`config.mk`:
```
export PLATFORM = asap7
export DESIGN_NAME = spi_slave_shift
export DESIGN_NICKNAME = d
export VERILOG_FILES = /design/src/rtl/spi_pkg.sv /design/src/rtl/spi_slave_shift_sync_edge.sv /design/src/rtl/spi_slave_shift.sv
export SDC_FILE = /design/constraint.sdc
export NUM_CORES = 1
export LEC_CHECK = 0
export ABC_AREA = 0
export BUFFER_PORTS_ARGS = -buffer_cell BUFx2_ASAP7_75t_R
export CAP_MARGIN = 10
export CORE_MARGIN = 1.2
export CORE_UTILIZATION = 59
export CORNER = TC
export DETAILED_ROUTE_END_ITERATION = 16
export GPL_ROUTABILITY_DRIVEN = 0
export HOLD_SLACK_MARGIN = 15.0
export PLACE_DENSITY = 0.85
export REMOVE_ABC_BUFFERS = 1
export SLEW_MARGIN = 20
export SYNTH_ARGS = -nofsm -noshare
export SYNTH_HDL_FRONTEND = slang
export SYNTH_SLANG_ARGS = --single-unit
```
`constraint.sdc`:
```
# times in ps, capacitances in fF
create_clock -name clk -period 350 [get_ports clk]
set_input_delay 17.5 -clock clk [delete_from_list [all_inputs] [get_ports clk]]
set_output_delay 17.5 -clock clk [all_outputs]
set_load 10 [all_outputs]
```
`src/rtl/spi_pkg.sv`:
```
`default_nettype none
// ============================================================================
// Module      : spi_pkg
// Description : Frame-length encodings, FSM states and length decode shared
//               by the SPI master and responder shift engines.
// Revision    : 1.0
// ============================================================================
package spi_pkg;

    localparam logic [1:0] SPI_LEN_8  = 2'b00;
    localparam logic [1:0] SPI_LEN_16 = 2'b01;
    localparam logic [1:0] SPI_LEN_24 = 2'b10;
    localparam logic [1:0] SPI_LEN_32 = 2'b11;

    typedef enum logic [1:0] {
        IDLE  = 2'd0,
        SHIFT = 2'd1,
        HOLD  = 2'd2
    } spi_state_t;

    // Bit count is (code + 1) * 8.
    function automatic logic [5:0] spi_len_decode(input logic [1:0] code);
        return {({1'b0, code} + 3'd1), 3'b000};
    endfunction

endpackage
`default_nettype wire

```
`src/rtl/spi_slave_shift_sync_edge.sv`:
```
`default_nettype none
// ============================================================================
// Module      : sync_edge
// Description : Multi-stage input synchronizer with rise/fall edge detect.
// Revision    : 1.0
// ============================================================================
module sync_edge #(
    parameter int   SYNC_STAGES = 2,
    parameter logic RST_VAL     = 1'b0
) (
    input  logic clk,
    input  logic rst,
    input  logic i_async,
    output logic o_level,
    output logic o_rise,
    output logic o_fall
);

    logic [SYNC_STAGES-1:0] r_sync;
    logic                   r_dly;

    always_ff @(posedge clk) begin
        if (!rst) begin
            r_sync <= {SYNC_STAGES{RST_VAL}};
            r_dly  <= RST_VAL;
        end else begin
            r_sync <= {r_sync[SYNC_STAGES-2:0], i_async};
            r_dly  <= r_sync[SYNC_STAGES-1];
        end
    end

    assign o_level = r_sync[SYNC_STAGES-1];
    assign o_rise  = o_level & ~r_dly;
    assign o_fall  = ~o_level & r_dly;

endmodule
`default_nettype wire

```
`src/rtl/spi_slave_shift.sv`:
```
`default_nettype none
// ============================================================================
// Module      : spi_slave_shift
// Description : Oversampled SPI mode-0 responder, LSB first, 8/16/24/32-bit.
// Revision    : 1.0
// ============================================================================
module spi_slave_shift
    import spi_pkg::*;
#(
    parameter int DATA_WIDTH  = 32,
    parameter int SYNC_STAGES = 2
) (
    input  logic                  clk,
    input  logic                  rst,
    input  logic                  SCLK,
    input  logic                  CS_N,
    input  logic                  MOSI,
    output logic                  MISO,
    input  logic [1:0]            SPI_DATA_LEN,
    input  logic [DATA_WIDTH-1:0] tx_data,
    input  logic                  tx_valid,
    output logic                  tx_ready,
    output logic [DATA_WIDTH-1:0] rx_data,
    output logic                  rx_valid,
    output logic                  tx_underrun,
    output logic                  frame_err,
    output logic                  busy
);

    localparam logic [7:0] c_SETTLE = 8'(SYNC_STAGES);

    spi_state_t            r_state, w_state_next;
    logic [DATA_WIDTH-1:0] r_tx_buf, r_tx_shift, r_rx_shift, r_rx_data, w_rx_next;
    logic                  r_tx_full, r_rx_valid, r_tx_underrun, r_frame_err;
    logic [5:0]            r_len, r_cnt;
    logic [4:0]            w_pos;
    logic [7:0]            r_settle;
    logic                  r_armed, w_settled, w_last;
    logic                  w_load, w_rx_step, w_tx_step, w_done, w_abort;
    logic                  w_sclk_rise, w_sclk_fall, w_sclk_level_unused;
    logic                  w_cs_level, w_cs_rise, w_cs_fall;
    logic                  w_mosi, w_mosi_rise_unused, w_mosi_fall_unused;
    logic                  w_rx_lsb_unused;

    sync_edge #(.SYNC_STAGES(SYNC_STAGES), .RST_VAL(1'b0)) u_sync_sclk (
        .clk(clk), .rst(rst), .i_async(SCLK),
        .o_level(w_sclk_level_unused), .o_rise(w_sclk_rise), .o_fall(w_sclk_fall)
    );

    sync_edge #(.SYNC_STAGES(SYNC_STAGES), .RST_VAL(1'b1)) u_sync_cs (
        .clk(clk), .rst(rst), .i_async(CS_N),
        .o_level(w_cs_level), .o_rise(w_cs_rise), .o_fall(w_cs_fall)
    );

    sync_edge #(.SYNC_STAGES(SYNC_STAGES), .RST_VAL(1'b0)) u_sync_mosi (
        .clk(clk), .rst(rst), .i_async(MOSI),
        .o_level(w_mosi), .o_rise(w_mosi_rise_unused), .o_fall(w_mosi_fall_unused)
    );

    // After reset the CS_N chain holds a forced 1; a frame may only start once
    // the real pin has been seen high, so a reset mid-frame cannot re-enter it.
    assign w_settled = (r_settle == c_SETTLE);

    assign w_last          = ((r_cnt + 6'd1) == r_len);
    assign w_pos           = r_len[4:0] - 5'd1;
    assign w_rx_next       = {1'b0, r_rx_shift[DATA_WIDTH-1:1]}
                           | ({{(DATA_WIDTH-1){1'b0}}, w_mosi} << w_pos);
    assign w_rx_lsb_unused = r_rx_shift[0];

    always_ff @(posedge clk) begin
        if (!rst) begin
            r_state <= IDLE;
        end else begin
            r_state <= w_state_next;
        end
    end

    always_comb begin
        w_state_next = r_state;
        w_load       = 1'b0;
        w_rx_step    = 1'b0;
        w_tx_step    = 1'b0;
        w_done       = 1'b0;
        w_abort      = 1'b0;
        case (r_state)
            IDLE: begin
                if (w_cs_fall && r_armed) begin
                    w_load       = 1'b1;
                    w_state_next = SHIFT;
                end
            end
            SHIFT: begin
                // A final rise coinciding with CS_N rise still completes.
                if (w_sclk_rise && w_last) begin
                    w_done       = 1'b1;
                    w_state_next = w_cs_rise ? IDLE : HOLD;
                end else if (w_cs_rise) begin
                    w_abort      = 1'b1;
                    w_state_next = IDLE;
                end else begin
                    w_rx_step = w_sclk_rise;
                    w_tx_step = w_sclk_fall;
                end
            end
            HOLD: begin
                if (w_cs_rise) begin
                    w_state_next = IDLE;
                end
            end
            default: w_state_next = IDLE;
        endcase
    end

    always_ff @(posedge clk) begin
        if (!rst) begin
            r_settle      <= '0;
            r_armed       <= 1'b0;
            r_tx_buf      <= '0;
            r_tx_full     <= 1'b0;
            r_tx_shift    <= '0;
            r_rx_shift    <= '0;
            r_rx_data     <= '0;
            r_len         <= '0;
            r_cnt         <= '0;
            r_rx_valid    <= 1'b0;
            r_tx_underrun <= 1'b0;
            r_frame_err   <= 1'b0;
        end else begin
            r_rx_valid    <= 1'b0;
            r_tx_underrun <= 1'b0;
            r_frame_err   <= 1'b0;
            if (!w_settled) begin
                r_settle <= r_settle + 8'd1;
            end
            if (w_settled && w_cs_level) begin
                r_armed <= 1'b1;
            end
            if (tx_valid && !r_tx_full) begin
                r_tx_buf  <= tx_data;
                r_tx_full <= 1'b1;
            end
            if (w_load) begin
                r_len      <= spi_len_decode(SPI_DATA_LEN);
                r_cnt      <= '0;
                r_rx_shift <= '0;
                if (r_tx_full) begin
                    r_tx_shift <= r_tx_buf;
                    r_tx_full  <= 1'b0;
                end else begin
                    r_tx_shift    <= '0;
                    r_tx_underrun <= 1'b1;
                end
            end
            if (w_rx_step) begin
                r_rx_shift <= w_rx_next;
                r_cnt      <= r_cnt + 6'd1;
            end
            if (w_tx_step) begin
                r_tx_shift <= {1'b0, r_tx_shift[DATA_WIDTH-1:1]};
            end
            if (w_done) begin
                r_rx_data  <= w_rx_next;
                r_rx_valid <= 1'b1;
            end
            if (w_abort) begin
                r_frame_err <= 1'b1;
                r_tx_shift  <= '0;
            end
        end
    end

    assign MISO        = (r_state == SHIFT) & r_tx_shift[0];
    assign tx_ready    = ~r_tx_full;
    assign rx_data     = r_rx_data;
    assign rx_valid    = r_rx_valid;
    assign tx_underrun = r_tx_underrun;
    assign frame_err   = r_frame_err;
    assign busy        = (r_state != IDLE);

endmodule
`default_nettype wire

```
==> metrics.txt, run 1 <==
PD cells 9840 nW/um^2; synthesized area per cell about 0.14 um^2; CTS tree done; proportion of layout cells with a drive suffix above 1 a little over two fifths; Die Span X around 16 um; TritonRoute pass-1 iters 4; Fmax 2990 MHz; commonest non-fill, non-tap cell in the layout BUFx2; arrival time worst endpoint 409 ps; htree depth 4; Routed Antenna Nets 0; setup TNS 0 ps; largest net degree at the start of global routing 99; vias in the first global route 7,249; post-synth cell types 32; cell area after synthesis a little over 100 um^2; core area 170 um^2; die footprint between 200 and 250 um^2; Worst slew margin 27.5%; fillers 723; placed cell count 867; CP endpoint kind register; Via Count around 7,700; design area 124 um^2; CP Max Fanout 37; Detail Placement HPWL 1220 um; YS warnings 1; ant diodes 0; status completed; M3 WL 1110 um; Initial Util between 60% and 70%; CP startpoint kind register; clk sink count 159; Synth Flop Type DFFHQNx1; clock buffer depth 2; WL per Instance 1.99 um; number of DRC markers in iteration 0 ~240; Vias/cell 7.39; drt drc 0; I/O Buffers 77; Root Buffer BUFx4; asr flop ratio synth 0%; gr usage total 10.4%; Die Ht 15.6 um; Yosys reg bits 159; Syn Inst Count 741; post-CTS sizing 0; standard-cell rows 48; sequential area share after synthesis 45.1%; worst slew pin tran 232 ps; DRT Wirelength 2070 um; max-slew violations 0; worst min path class in2reg; crit path kind reg2reg; final hold vios 0; wire length on M2 730 um; minimum clock period between 300 and 400 ps; period utilization between 90 and 100%; # IOs slightly below 80; Leak Pwr around 120 nW; Placed Instance Area 108 um^2; nets@finish 970; M4 WL roughly 160 um; most frequent cells in the layout BUFx2 (217), DFFHQNx1 (159), OA211x2 (98); latest clock arrival within the worst-skew pair 84 ps; Max Clock Skew 5.85 ps; VDD IR-drop max a little over 0.004 V; CP required 425 ps; grt ovf 0; overall power approximately 0.0012 W; final setup violation count 0; CTS buffer count 17; Final Instance Count excl. Fillers 1,039; Max-Cap Viols 0; clk slew on worst S/H paths 17 ps; global-route wire length before repair roughly 3400 um; RSZ-0062 raised after global routing no; Syn-to-layout area delta 21.0%
cell families after synthesis:
family | Yosys count | share of synthesized area, %
buffers and inverters | 148 | 9.20
AOI/OAI and AO/OA | 187 | 22.9
DFF | 159 | 45.1
xor gates and xnor gates | 8 | 1.26
and+or+nand+nor | 239 | 21.6
metal layers:
layer,up-vias,GRT usage [%],part of all wire (%)
M7,-,0,0
M6,0,0,0
M5,0,3.31,3.5
M4,73,2.20,7.6
M3,464,22.3,54
M2,4108,22.4,35
M1,3030,-,-
path summary, 6_finish.rpt:
kind,from,to,slack (ps),depth (start not counted)
min,tx_data[8],r_tx_buf[8],18,5
max,r_cnt[4],rx_data[7],15,6
min reg2reg,u_sync_mosi.r_sync[0],u_sync_mosi.r_sync[1],49,1
max reg2reg,r_cnt[4],rx_data[7],15,6
state kept, by name (all words and copies together), names as in the netlist, 3 cells and up:
register,count
r_tx_shift,32
rx_data,32
r_tx_buf,32
r_cnt,6
r_settle,8
r_len,3
r_rx_shift,31
stage by stage:
step | setup slack, ps | hold WS [ps] | utilization, %
final | 15.1 | 18.5 | 73.2
after floorplan | -177 | 12.2 | -
after CTS | 26.8 | 15.0 | 73.0
after detailed placement | 29.3 | 40.5 | 63.3
after global placement | 35.9 | 40.4 | 63.3
after global routing | 14.0 | 15.6 | 73.2
worst max-delay path, stage by stage (launching register included):
cell,delay (ps)
DFFHQNx1,67
OR5x1,65
XNOR2x1,31
AO211x2,35
BUFx6f,32
OR4x1,45
OA211x2,36
cell usage after synthesis, types with 5 or more instances:
cell type / count / area (um^2)
DFFHQNx1: 159 / 46.4
OA211x2: 98 / 11.4
INVx1: 76 / 3.32
OR3x1: 72 / 6.30
OR4x1: 61 / 6.23
BUFx2: 59 / 4.30
NAND2x1: 48 / 4.20
OAI21x1: 33 / 3.85
AOI211x1: 32 / 5.60
AND3x1: 16 / 1.40
AND2x2: 14 / 1.22
AND4x1: 12 / 1.22
AO21x1: 9 / 0.787
NOR2x1: 9 / 0.787
OA21x2: 9 / 0.919
BUFx6f: 5 / 0.729
XOR2x2: 5 / 0.802
power breakdown:
part           internal (W)  switching [W]   total, W
clock network      0.000330       0.000227   0.000557
registers          0.000556      0.0000131   0.000569
logic             0.0000533      0.0000464  0.0000998
total              0.000939       0.000287    0.00123
timing repair:
action                    4_1_cts  5_1_grt
setup buffers                   0        0
hold endpoints to repair       38        5
hold buffers                  135        5
final cells by class:
class / count / area (um^2) / area share, %
Multi-Input combinational cell: 434 / 47.1 / 37.8
Sequential cell: 159 / 46.4 / 37.2
Timing Repair Buffer: 242 / 18.4 / 14.7
Clock buffer: 23 / 5.21 / 4.18
Inverter: 76 / 3.34 / 2.68
Tap cell: 96 / 2.80 / 2.25
Clock inverter: 9 / 1.36 / 1.09
Note: power is estimated with default switching activity, not from simulation.
==> run 2: changes to the inputs <==
- REMOVE_ABC_BUFFERS: 1 -> unset
==> run 2 against run 1 <==
Against the previous run:
- combinational power rose by 4%
- final cell count grew 0.77%
- sequential cell count did not move
- non-clock buffer count grew 8
- via count increased by 0.99%
- highest routed layer unchanged
- die area unchanged
==> metrics.txt, run 2 (synthesis results as in run 1) <==
status completed; FF-to-FF setup slack between 15 and 20 ps; max-slew violations 0; Die Ht 15.6 um; nets@finish 978; clock buffer depth 2; Root Buffer BUFx4; clk slew on worst S/H paths 17 ps; fin util 73.6%; number of DRC markers in iteration 0 285; Max-Cap Viols 0; core area ~170 um^2; CP endpoint kind register; CTS buffer count 17; minimum clock period 333 ps; vias in the first global route between 7,000 and 8,000; post-CTS setup buffer count 0; Die Span X 15.6 um; M3 WL 1100 um; Max Clock Skew 5.93 ps; commonest non-fill, non-tap cell in the layout BUFx2; TritonRoute pass-1 iters 4; RSZ-0062 raised after global routing no; Leak Pwr 119 nW; PD cells around 9900 nW/um^2; CTS tree done; proportion of layout cells with a drive suffix above 1 between 40% and 50%; die footprint 244 um^2; arrival time worst endpoint around 400 ps; cts hold-fix bufs 139; global-route wire length before repair around 3400 um; wire length on M2 776 um; net count after synthesis 781; final worst slack 17.1 ps; Routed Antenna Nets 0; grt ovf 0; gr usage total 10.6%; ant diodes 0; CP Max Fanout 21; Syn-to-layout area delta 21.6%; # IOs 78; I/O Buffers 77; post-CTS sizing 0; CP required 427 ps; worst slack, placed 27.9 ps; latest clock arrival within the worst-skew pair 85 ps; Worst Reg-to-Reg Cells 6; standard-cell rows 48; worst min path class in2reg; worst slew pin tran 151 ps; fillers 698; overall power 0.00124 W; Worst slew margin 52.9%; most frequent cells in the layout BUFx2 (228), DFFHQNx1 (159), OA211x2 (98); final setup violation count 0; Reg-to-Reg Start r_cnt[4]; r2r endpoint rx_data[17]; VDD IR-drop max 0.00290 V; end of the critical path rx_data[17]; DRT Wirelength 2140 um; CP startpoint kind register; Vias/cell 7.40; Fmax between 3000 and 4000 MHz; clk sink count about 160; Initial Util 60.5%; period utilization 95.1%; largest net degree at the start of global routing 99; WL per Instance 2.04 um; crit path kind reg2reg; Detail Placement HPWL 1220 um; final hold vios 0; Via Count 7,751; CP startpoint r_cnt[4]; M4 WL 185 um; setup TNS 0 ps; htree depth 4; drt drc 0
==> run 2: cell types whose count changed in the layout (fill, tap and decap cells not counted) <==
cell / previous run / this run
BUFx6f: 6 / 7
BUFx4f: 1 / 3
BUFx24: 3 / 4
BUFx3: 19 / 17
BUFx16f: 0 / 1
INVx6: 4 / 0
BUFx2: 217 / 228
CKINVDCx5p33: 2 / 0
==> run 2: layout make-up <==
| class | instances | area [um^2] | area share, % |
|---|---|---|---|
| Multi-Input combinational cell | 434 | 47.1 | 37.6 |
| Sequential cell | 159 | 46.4 | 37.0 |
| Timing Repair Buffer | 250 | 19.2 | 15.4 |
| Clock buffer | 29 | 6.09 | 4.87 |
| Inverter | 76 | 3.34 | 2.67 |
| Tap cell | 96 | 2.80 | 2.24 |
| Clock inverter | 3 | 0.248 | 0.198 |
==> run 2: where the power goes <==
group          total (W)  switching [W]  leakage (nW)  internal, W
clock           0.000570       0.000205          9.40     0.000365
sequential      0.000568      0.0000117          35.1     0.000557
combinational   0.000104      0.0000487          74.5    0.0000552
==> run 2: how the worst min path moves through the flow <==
stage                start  cells past startpoint                     to  slack, ps
3_5_place_dp          MOSI                      2  u_sync_mosi.r_sync[0]         40
3_3_place_gp          MOSI                      2  u_sync_mosi.r_sync[0]         40
2_1_floorplan         MOSI                      1  u_sync_mosi.r_sync[0]         24
6_report       tx_data[12]                      5           r_tx_buf[12]         20
5_1_grt        tx_data[11]                      5           r_tx_buf[11]         15
4_1_cts         tx_data[0]                      5            r_tx_buf[0]         15
==> run 2: critical path, stage by stage (launching register included) <==
cell and delay, ps:
DFFHQNx1 67, OR5x1 65, XNOR2x1 31, AO211x2 37
BUFx3 38, OR4x1 43, OA211x2 37
==> run 2: metrics by stage <==
step                cell area, um^2  hold slack (ps)  cells
finish                          125             19.9   1047
floorplan                       103             23.5    741
detailed placement              108             40.5    866
CTS                             124             15.0   1037
global placement                108             40.4    866
global route                    125             15.2   1047
==> run 2: metal layers <==
layer  track usage, %  up-vias  part of all wire, %
M3               22.0      479                   52
M6                  0        0                    0
M5               3.39        0                  3.4
M4               2.65       73                  8.7
M7                  0        -                    0
M1                  -     3047                    -
M2               23.3     4152                   36
